[src/rtl/alu_opsel_stage.sv]
`default_nettype none
// ============================================================================
// Module : alu_opsel_stage
// Operand-A select between ID and EX, with forwarding, load-use stall and a
// valid/ready output slot.
// Rev    : 1.0
// ============================================================================
module alu_opsel_stage #(
    parameter int XLEN     = 64,
    parameter int NUM_FWD  = 2,
    parameter int REG_AW   = 5,
    parameter int STALL_CW = 16
) (
    input  logic                      clk,
    input  logic                      rstn,
    input  logic                      in_valid,
    output logic                      in_ready,
    input  logic [1:0]                asel,
    input  logic [XLEN-1:0]           pc,
    input  logic [REG_AW-1:0]         rs1_addr,
    input  logic [XLEN-1:0]           rs1_data,
    input  logic [XLEN-1:0]           imm,
    input  logic [NUM_FWD-1:0]        fwd_valid,
    input  logic [NUM_FWD*REG_AW-1:0] fwd_rd,
    input  logic [NUM_FWD*XLEN-1:0]   fwd_data,
    input  logic [NUM_FWD-1:0]        fwd_pending,
    input  logic                      flush,
    output logic                      out_valid,
    input  logic                      out_ready,
    output logic [XLEN-1:0]           a_out,
    output logic                      a_fwd_hit,
    output logic [STALL_CW-1:0]       stall_cnt
);

    localparam logic [1:0] SEL_ZERO = 2'd0;
    localparam logic [1:0] SEL_REG  = 2'd1;
    localparam logic [1:0] SEL_PC   = 2'd2;
    localparam logic [1:0] SEL_IMM  = 2'd3;

    logic [REG_AW-1:0] rd_arr   [NUM_FWD];
    logic [XLEN-1:0]   data_arr [NUM_FWD];

    generate
        for (genvar g = 0; g < NUM_FWD; g++) begin : g_unpack
            assign rd_arr[g]   = fwd_rd[g*REG_AW +: REG_AW];
            assign data_arr[g] = fwd_data[g*XLEN +: XLEN];
        end
    endgenerate

    logic [XLEN-1:0] rs1_res;
    logic            rs1_hit;
    logic            rs1_pend;
    logic            hazard;
    logic            accept;
    logic [XLEN-1:0] sel_val;
    logic            sel_hit;

    // Walk oldest to youngest so the lowest matching index wins.
    always_comb begin
        rs1_res  = rs1_data;
        rs1_hit  = 1'b0;
        rs1_pend = 1'b0;
        for (int i = NUM_FWD - 1; i >= 0; i--) begin
            if (fwd_valid[i] && (rd_arr[i] == rs1_addr)) begin
                rs1_res  = data_arr[i];
                rs1_hit  = 1'b1;
                rs1_pend = fwd_pending[i];
            end
        end
        if (rs1_addr == '0) begin
            rs1_res  = '0;
            rs1_hit  = 1'b0;
            rs1_pend = 1'b0;
        end
    end

    always_comb begin
        sel_val = '0;
        sel_hit = 1'b0;
        case (asel)
            SEL_ZERO: sel_val = '0;
            SEL_REG: begin
                sel_val = rs1_res;
                sel_hit = rs1_hit;
            end
            SEL_PC:   sel_val = pc;
            SEL_IMM:  sel_val = imm;
            default:  sel_val = '0;
        endcase
    end

    assign hazard   = (asel == SEL_REG) && rs1_pend;
    assign in_ready = !hazard && (!out_valid || out_ready);
    assign accept   = in_valid && in_ready && !flush;

    always_ff @(posedge clk or negedge rstn) begin
        if (!rstn) begin
            out_valid <= 1'b0;
            a_out     <= '0;
            a_fwd_hit <= 1'b0;
        end else if (flush) begin
            out_valid <= 1'b0;
        end else if (accept) begin
            out_valid <= 1'b1;
            a_out     <= sel_val;
            a_fwd_hit <= sel_hit;
        end else if (out_valid && out_ready) begin
            out_valid <= 1'b0;
        end
    end

    always_ff @(posedge clk or negedge rstn) begin
        if (!rstn) begin
            stall_cnt <= '0;
        end else if (in_valid && hazard && !flush && (stall_cnt != '1)) begin
            stall_cnt <= stall_cnt + {{(STALL_CW-1){1'b0}}, 1'b1};
        end
    end

endmodule
`default_nettype wire

[config.mk]
export PLATFORM = ihp-sg13g2
export DESIGN_NAME = alu_opsel_stage
export DESIGN_NICKNAME = d
export VERILOG_FILES = /design/src/rtl/alu_opsel_stage.sv
export SDC_FILE = /design/constraint.sdc
export NUM_CORES = 1
export LEC_CHECK = 0
export BUFFER_PORTS_ARGS = -buffer_cell sg13g2_buf_4
export CORE_MARGIN = 22
export CORE_UTILIZATION = 46
export CTS_CLUSTER_DIAMETER = 120
export DETAILED_ROUTE_END_ITERATION = 7
export HOLD_SLACK_MARGIN = 0.08
export PLACE_DENSITY_LB_ADDON = 0.2
export SKIP_CTS_REPAIR_TIMING = 1
export SYNTH_ARGS = -nofsm -noshare
export SYNTH_HDL_FRONTEND = slang
export SYNTH_SLANG_ARGS = --single-unit
[constraint.sdc]
create_clock -name clk -period 1.7 [get_ports clk]
set_input_delay 0.085 -clock clk [delete_from_list [all_inputs] [get_ports clk]]
set_output_delay 0.085 -clock clk [all_outputs]
set_load 0.01 [all_outputs]
==> results.tsv, run 1 <==
stage	metric	value	unit
sta	Final min period	1.412	ns
die	I/O pin total	429	
drt	TritonRoute pass-1 iters	5	
drt	Metal4 routed WL	1.210	mm
die	Die ar.	40290	µm²
final_layout	fin area	19460	µm²
pwr	maximum vdd drop	9523	µV
placement	final RePlAce weighted congestion	0.6256	
placement	DP HPWL	34.25	mm
synthesis	Synth Warn #	1	
sta	Slew @ Worst Pin	0.3227	ns
run	max-cap violation count	0	
sta	ratio of final minimum period to clock period	83.03	%
die	chip width	200.7	µm
sta	Final setup viols	0	
global_route	GRT overflow	0	
worst_setup_path	crit start category	register	
drt	via count	7269	
sta	final worst setup slack	0.2885	ns
worst_setup_path	critical path peak fanout	6	
global_route	number of global-route vias before repair	7217	
global_route	first-pass GRT wire length	55.52	mm
synthesis	Mapped Nets	1041	
pwr	total power	6.527	mW
sta	Slew headroom	87.13	%
sta	final setup TNS	0	ns
drt	drt drc	0	
sta	Slew Limit Fails	0	
synthesis	Syn Inst Count	695	
synthesis	Cell variety after synth	30	
outcome	status	complete, but fails checks	
drt	post-DR vias/cell	5.783	
drt	DR WL Metal3	19.07	mm
synthesis	Avg Inst Size Synth	16.26	µm²
worst_setup_path	Setup CP Type	reg2reg	
final_layout	Antenna Cells	0	
drt	antenna-violating nets left	0	
sta	max-fanout violation count	1	
worst_setup_path	most frequent CP cell	nand4_1	
clocking	Clk pin slew, worst setup/hold paths	0.03	ns
die	FP Rows	41	
drt	routed length on Metal2	21.90	mm
clocking	Clock Latency Late Sink	0.29	ns
worst_setup_path	max incr delay on CP	0.25	ns
drt	DR WL/cell	33.55	µm
synthesis	Seq cells post-synth	82	
drt	Post-Route WL	42.18	mm
die	Core Region	24250	µm²
final_layout	# nets final	1591	
worst_setup_path	critical path arrival	1.59	ns
drt	DRT iter0 DRCs	456	
placement	Buffers on Ports	428	
clocking	CTS tree	done	
clocking	CTS H-tree depth	4	
outcome	failing checks	max-fanout violations	
clocking	CTS root buffer	buf_8	
die	Die Y	200.7	µm
placement	pre-CTS WS	0.1314	ns
worst_setup_path	CP max-delay cell	dfrbpq_1	
sta	Fin. Hold Viols	0	
sta	Worst Clk Skew	0.002582	ns
final_layout	Layout area overhead	72.25	%
clocking	cts bufs inserted	17	
synthesis	predominant post-synthesis flop cell	dfrbpq_1	
global_route	initial antenna violation count	0	
final_layout	share of cells above drive strength 1	38.35	%
die	Taps Inserted	0	
sta	Max Freq	0.7084	GHz
die	Initial Utilization	46.59	%
synthesis	sequential fraction of the synthesis area	35.56	%
pwr	pwr dens	335.4	nW/µm²
placement	Placed Area	17740	µm²
clocking	clk buf depth	2	
clocking	clock sinks	82	
global_route	pin count of the biggest net entering global routing	17	
sta	RSZ-0062 raised after global routing	false	
global_route	GRT Util Overall	12.65	%
worst_setup_path	worst path cell trace	and4_1 > nand4_1 > nor3_1 > nand4_1 > mux2_1	
hold_path	Hold WC Path Type	in2reg	
synthesis	Cell Area, Synth	11300	µm²
worst_setup_path	Critical Path RT	1.87	ns
worst_setup_path	Crit. End Element	register	
pwr	Static Leakage	526.5	nW
## synth_stat cells, types with 2 or more instances
cell type	n	area (µm²)
xor2_1	14	203.2
a21o_1	2	25.40
nand3b_1	2	25.40
nor2_1	3	21.77
and2_1	68	616.9
nor4_1	2	21.77
nand2b_1	68	616.9
o21ai_1	135	1225
buf_4	4	58.06
inv_1	5	27.22
xnor2_1	8	116.1
buf_1	25	181.4
a21oi_1	3	27.22
nor4_2	6	130.6
nand2_1	11	79.83
a22oi_1	64	694.3
nand4_1	10	108.9
buf_2	21	190.5
nand3_1	7	63.50
mux2_1	131	2377
nor3_1	2	18.14
buf_8	15	353.8
dfrbpq_1	82	4017
## routing by layer
layer | part of all wire, % | up-vias | GRT usage (%)
Metal1 | - | 3692 | -
Metal2 | 52 | 3381 | 30.24
Metal3 | 45 | 196 | 21.23
Metal4 | 2.9 | 0 | 0.1461
Metal5 | 0 | - | 0
## cell type report
type	instances	area [µm²]
Inverter	5	27.22
Clock inverter	14	76.20
Sequential cell	82	4017
Timing Repair Buffer	596	8121
Clock buffer	17	749.3
Multi-Input combinational cell	543	6470
Fill cell	921	4790
## through the flow
step                      instances  hold WS [ns]  utilization [%]
final                          1257       0.06135            80.25
after global routing           1257       0.08166            80.25
after CTS                      1202       -0.1012            76.55
after detailed placement       1171        0.2209            73.14
after global placement         1171        0.2230            73.14
after floorplan                 695        0.1377                -
## worst paths after layout
kind | start | end | slack (ns) | cells past startpoint
worst min-delay path | fwd_data[1] | a_out[1] | 0.06 | 4
worst min register to register | stall_cnt[3] | stall_cnt[3] | 0.29 | 1
worst max register to register | stall_cnt[0] | stall_cnt[14] | 0.29 | 5
max in group asynchronous | rstn | a_out[6] | 1.17 | 4
min in group asynchronous | rstn | a_out[56] | 0.13 | 2
worst max-delay path | stall_cnt[0] | stall_cnt[14] | 0.29 | 5
## flip-flops by register name (all words and copies together) (netlist names)
| name | count |
|---|---|
| a_out | 64 |
| stall_cnt | 16 |
| a_fwd_hit | 1 |
| out_valid | 1 |
## where the power goes
part	switching, mW	internal (mW)
Combinational	0.535	0.965
Sequential	0.0730	2.87
Clock	0.657	1.43
Total	1.27	5.26
## logic make-up after synthesis
group           count (synthesis)  share of synthesized area, %
compound gates                205                         17.58
xor+xnor                       22                         2.827
buf+inv                        70                         7.180
flops                          82                         35.56
mux                           132                         21.22
simple gates                  184                         15.63
## cell usage in the layout, fill, tap and decap left out, drive strengths merged
master,instances
nand3,7
a21o,2
nor4,8
nand2,11
nor3,2
and4,1
and3,1
xor2,14
dlygate4sd3,55
nor2,4
o21ai,135
nand4,10
mux2,132
nand2b,68
a22oi,64
xnor2,8
dfrbpq,82
inv,19
a221oi,1
buf,558
and2,68
nand3b,2
nor2b,1
a21oi,3
or4,1
## critical path, delay by kind of cell, from the launching register on
family,cells,cell delay (ns)
DFF,1,0.25
muxes,1,0.17
and+or+nand+nor,4,0.87
No activity file was read; power rests on OpenSTA's default activity.
==> inputs of run 2 (changes only) <==
Clock period 1.7 ns to 1.4 ns, I/O delays scaled along.
==> run 2 against run 1 <==
  * The run still ends with max-fanout violations unresolved
  * Non-clock buffer count is 32 higher
  * Hold slack worse by 0.0045 ns
  * Critical path type is now in2reg
  * Die area stayed put
  * Total power is 23% higher
==> results.tsv, run 2 (same netlist as run 1, synthesis figures left out) <==
stage	metric	value	unit	change
outcome	status	complete, but fails checks		
outcome	failing checks	max-fanout violations		
drt	drt drc	0		unchanged
clocking	Clock Latency Late Sink	0.29	ns	about the same
sta	Slew @ Worst Pin	0.2652	ns	-0.05752 ns
die	Core Region	24250	µm²	unchanged
placement	DP HPWL	35.00	mm	+2.2%
sta	Fin. Hold Viols	0		unchanged
clocking	clock sinks	82		unchanged
hold_path	Worst Hold Path Cells	4		unchanged
worst_setup_path	Critical Path RT	1.56	ns	-0.31 ns
sta	Max Freq	0.7540	GHz	
final_layout	most common cell after layout, fill and taps aside	buf_4		
final_layout	Layout area overhead	77.21	%	
sta	ratio of final minimum period to clock period	94.73	%	
worst_setup_path	Buf+Inv Stages, Crit Path	4		+4
worst_setup_path	worst setup path startpoint	in_valid		
die	Taps Inserted	0		unchanged
hold_path	Hold WC Path Type	in2reg		
drt	DR WL/cell	34.27	µm	+2.1%
clocking	CTS root buffer	buf_8		
run	max-cap violation count	0		unchanged
sta	max-fanout violation count	1		unchanged
die	I/O pin total	429		unchanged
drt	via count	7633		+5.0%
worst_setup_path	Crit. End Element	register		
drt	Post-Route WL	44.17	mm	+4.7%
clocking	Clk pin slew, worst setup/hold paths	0.03	ns	about the same
final_layout	fin area	20020	µm²	+2.9%
pwr	pwr dens	400.8	nW/µm²	+20%
worst_setup_path	R2R Path Start	stall_cnt[3]		
pwr	Static Leakage	516.9	nW	-1.8%
clocking	CTS H-tree depth	4		unchanged
final_layout	max FFs per register	64		unchanged
sta	final setup TNS	0	ns	unchanged
global_route	GRT Util Overall	13.13	%	+0.47 points
placement	Buffers on Ports	428		unchanged
final_layout	Antenna Cells	0		unchanged
die	Die ar.	40290	µm²	unchanged
die	chip width	200.7	µm	unchanged
hold_path	min-delay src	fwd_data[41]		
clocking	clk buf depth	2		unchanged
sta	final worst setup slack	0.07379	ns	-0.2147 ns
drt	antenna-violating nets left	0		unchanged
clocking	cts bufs inserted	17		unchanged
global_route	first-pass GRT wire length	57.72	mm	+4.0%
sta	Worst Clk Skew	0.004592	ns	+0.002010 ns
die	FP Rows	41		unchanged
drt	DRT iter0 DRCs	541		+19%
worst_setup_path	Setup CP Type	in2reg		
global_route	GRT overflow	0		unchanged
worst_setup_path	worst reg2reg setup slack	0.08	ns	-0.21 ns
drt	TritonRoute pass-1 iters	5		unchanged
placement	pre-CTS WS	-0.1631	ns	-0.2945 ns
global_route	number of global-route vias before repair	7386		+2.3%
sta	Final setup viols	0		unchanged
final_layout	commonest cells after routing, fill and taps aside	445 x buf_4, 135 x o21ai_1, 131 x mux2_1, 82 x dfrbpq_1, 73 x dlygate4sd3_1		
global_route	initial antenna violation count	0		unchanged
placement	final RePlAce weighted congestion	0.6362		+1.7%
pwr	maximum vdd drop	7526	µV	-21%
sta	Slew headroom	89.42	%	+2.3 points
worst_setup_path	Crit path max-delay family	buffers and inverters		
final_layout	final instance count without filler cells	1289		+2.5%
die	Die Y	200.7	µm	unchanged
die	Initial Utilization	46.59	%	unchanged
worst_setup_path	max incr delay on CP	0.36	ns	+0.11 ns
sta	Final min period	1.326	ns	
worst_setup_path	r2r endpoint	stall_cnt[10]		
worst_setup_path	R2R cell count	5		unchanged
sta	Slew Limit Fails	0		unchanged
drt	post-DR vias/cell	5.922		+2.4%
worst_setup_path	critical path peak fanout	8		+2
worst_setup_path	crit start category	input pin		
placement	Placed Area	18000	µm²	+1.5%
worst_setup_path	CP max-delay cell	dlygate4sd3_1		
worst_setup_path	critical path arrival	1.48	ns	-0.11 ns
final_layout	Top Registers	a_out (64), stall_cnt (16)		
final_layout	Final Util	82.56	%	+2.3 points
final_layout	# fillers	823		-11%
worst_setup_path	worst path cell trace	dlygate4sd3_1 > buf_4 > nor2b_1 > and2_1 > and2_1 > buf_4 > buf_1 > a22oi_1 > o21ai_1		
global_route	pin count of the biggest net entering global routing	17		unchanged
final_layout	share of cells above drive strength 1	39.57	%	+1.2 points
final_layout	largest register by flop count	a_out		
clocking	CTS tree	done		
final_layout	# nets final	1623		+2.0%
placement	placed insts	1185		+1.2%
hold_path	Worst Hold End	a_out[41]		
run 2: worst max path at each step:
stage	to	slack [ns]	cells after the start
3_5_place_dp	a_out[28]	-0.16	10
2_1_floorplan	stall_cnt[5]	0.14	8
5_1_grt	a_out[28]	-0.02	8
6_report	a_out[37]	0.07	9
3_3_place_gp	a_out[32]	0.03	9
4_1_cts	stall_cnt[10]	0.08	5
run 2: area by class of cell:
| cell class | instances | area [µm²] | area share (%) |
|---|---|---|---|
| timing repair buffer | 628 | 8682 | 43.36 |
| multi-input combinational | 543 | 6470 | 32.32 |
| sequential | 82 | 4017 | 20.06 |
| clock buffer | 17 | 749.3 | 3.743 |
| clock inverter | 14 | 76.20 | 0.3806 |
| inverter | 5 | 27.22 | 0.1359 |
run 2: worst register-to-register path: cells and delay by family, from the launching register on:
kind	cells	stage delay [ns]
xor gates and xnor gates	1	0.15
and+or+nand+nor	4	0.82
DFF	1	0.22
run 2: power by group:
| group | internal [mW] | switching, mW | total, mW |
|---|---|---|---|
| registers | 3.48 | 0.0875 | 3.57 |
| logic | 1.22 | 0.677 | 1.90 |
| clock network | 1.74 | 0.824 | 2.56 |
run 2: routing by layer:
layer / GRT usage, % / wire (µm)
Metal5: 0 / 6
Metal3: 21.45 / 19670
Metal2: 32.15 / 22990
Metal4: 0.1124 / 1508
run 2: through the flow:
step                      hold WS [ns]  total power, mW
after floorplan                 0.1227            4.232
after global placement          0.2072            5.273
after detailed placement        0.2118            5.305
after CTS                      -0.1119            7.869
after global routing           0.07921            8.270
final                          0.05685            8.026
==> inputs of run 3 (changes only) <==
Settings changed: REMOVE_ABC_BUFFERS set to 1.
==> run 3 against run 2 <==
  * The flow still finishes with violations (max-fanout violations)
  * Sequential share of layout area shrank 0.24 points
  * Register-to-register slack lost 0.05 ns
  * Count of clock-buffer cells in the layout is the same
  * Wire length grew 2.4%
  * First-iteration DRC count shrank 9.1%
  * Combinational power is essentially flat
  * Die area is the same
  * Highest routed layer is now Metal4
==> results.tsv, run 3 (same netlist as run 1, synthesis figures left out) <==
stage	metric	value	unit	change
worst_setup_path	crit start category	register		
sta	Final min period	1.373	ns	+0.04719 ns
die	Initial Utilization	46.59	%	unchanged
final_layout	share of cells above drive strength 1	38.54	%	-1.0 points
worst_setup_path	Setup CP Type	reg2reg		
sta	Fin. Hold Viols	0		unchanged
placement	Placed Area	18040	µm²	+0.19%
final_layout	most common cell after layout, fill and taps aside	buf_4		
sta	Slew headroom	89.24	%	-0.18 points
sta	final setup TNS	0	ns	unchanged
pwr	pwr dens	396.6	nW/µm²	-1.1%
drt	drt drc	0		unchanged
drt	DRT iter0 DRCs	492		-9.1%
hold_path	Hold WC Path Type	in2reg		
sta	Slew @ Worst Pin	0.2698	ns	+0.004560 ns
drt	Post-Route WL	45.23	mm	+2.4%
pwr	Static Leakage	508.7	nW	-1.6%
global_route	initial antenna violation count	0		unchanged
worst_setup_path	Crit. End Element	register		
sta	Slew Limit Fails	0		unchanged
final_layout	# nets final	1639		+0.99%
sta	ratio of final minimum period to clock period	98.10	%	+3.4 points
die	FP Rows	41		unchanged
die	Taps Inserted	0		unchanged
sta	Max Freq	0.7281	GHz	-3.4%
final_layout	Layout area overhead	79.32	%	
clocking	CTS H-tree depth	4		unchanged
die	Die Y	200.7	µm	unchanged
sta	Worst Clk Skew	0.005131	ns	+0.0005386 ns
die	chip width	200.7	µm	unchanged
global_route	first-pass GRT wire length	56.91	mm	-1.4%
clocking	cts bufs inserted	17		unchanged
final_layout	max FFs per register	64		unchanged
worst_setup_path	most frequent CP cell	nand4_1		
worst_setup_path	critical path arrival	1.54	ns	+0.06 ns
sta	max-fanout violation count	1		unchanged
placement	final RePlAce weighted congestion	0.6472		+1.7%
pwr	maximum vdd drop	25220	µV	+240%
worst_setup_path	CP max-delay cell	or4_1		
sta	final worst setup slack	0.02660	ns	-0.04719 ns
final_layout	commonest cells after routing, fill and taps aside	443 x buf_4, 135 x o21ai_1, 131 x mux2_1, 85 x buf_1, 84 x dlygate4sd3_1		
clocking	clock sinks	82		unchanged
global_route	GRT Util Overall	13.08	%	-0.049 points
die	Die ar.	40290	µm²	unchanged
placement	DP HPWL	35.46	mm	+1.3%
clocking	clk buf depth	2		unchanged
drt	TritonRoute pass-1 iters	5		unchanged
final_layout	Antenna Cells	0		unchanged
final_layout	fin area	20260	µm²	+1.2%
worst_setup_path	Critical Path RT	1.57	ns	about the same
outcome	status	complete, but fails checks		
die	Core Region	24250	µm²	unchanged
global_route	GRT overflow	0		unchanged
drt	post-DR vias/cell	5.900		-0.36%
worst_setup_path	critical path peak fanout	7		-1
drt	DR WL/cell	34.66	µm	+1.1%
sta	worst hold slack	0.08450	ns	+0.02766 ns
global_route	pin count of the biggest net entering global routing	17		unchanged
sta	Final setup viols	0		unchanged
die	I/O pin total	429		unchanged
clocking	Clk pin slew, worst setup/hold paths	0.03	ns	about the same
worst_setup_path	max incr delay on CP	0.29	ns	-0.07 ns
run	max-cap violation count	0		unchanged
worst_setup_path	worst path cell trace	and4_1 > nand4_1 > buf_2 > or4_1 > nand4_1 > nor2_1 > xor2_1		
final_layout	# fillers	792		-3.8%
placement	pre-CTS WS	-0.2133	ns	-0.05020 ns
placement	Buffers on Ports	428		unchanged
clocking	CTS tree	done		
drt	antenna-violating nets left	0		unchanged
final_layout	Top Registers	a_out (64), stall_cnt (16)		
global_route	number of global-route vias before repair	7451		+0.88%
clocking	Clock Latency Late Sink	0.30	ns	about the same
outcome	failing checks	max-fanout violations		
drt	via count	7700		+0.88%
final_layout	largest register by flop count	a_out		
clocking	CTS root buffer	buf_8		
pwr	total power	8.035	mW	+0.12%
## run 3: worst max-delay path: cells and delay by family, from the launching register on
family / cells / cell delay [ns]
buffers and inverters: 1 / 0.13
and+or+nand+nor: 5 / 0.83
DFF: 1 / 0.20
xor gates and xnor gates: 1 / 0.10
## run 3: layout make-up
type / count / area [µm²] / area share, %
clock inverter: 14 / 76.20 / 0.3761
sequential: 82 / 4017 / 19.83
inverter: 5 / 27.22 / 0.1343
clock buffer: 17 / 749.3 / 3.699
multi-input combinational: 543 / 6485 / 32.01
timing repair buffer: 644 / 8905 / 43.95
## run 3: layer usage
metal / wire length, µm / global-route usage [%]
Metal3: 18830 / 20.84
Metal5: 0 / 0
Metal4: 1927 / 0.7869
Metal2: 24480 / 32.05
## run 3: through the flow
step | std cells | util [%]
after CTS | 1220 | 77.79
final | 1305 | 83.54
after floorplan | 630 | -
after global placement | 1187 | 74.32
after detailed placement | 1189 | 74.38
after global routing | 1305 | 83.54
## run 3: path summary, 6_finish.rpt
check	startpoint	endpoint	slack, ns	cells after the start
hold / removal	imm[15]	a_out[15]	0.08	4
hold reg to reg	stall_cnt[3]	stall_cnt[3]	0.29	1
setup / recovery	stall_cnt[3]	stall_cnt[5]	0.03	7
max in group asynchronous	rstn	a_out[43]	0.54	4
setup reg to reg	stall_cnt[3]	stall_cnt[5]	0.03	7
min in group asynchronous	rstn	a_out[35]	0.36	2
## run 3: report_power, final
group	switching (mW)	total, mW	internal (mW)
sequential	0.0888	3.57	3.48
combinational	0.694	1.93	1.24
clock	0.798	2.54	1.74
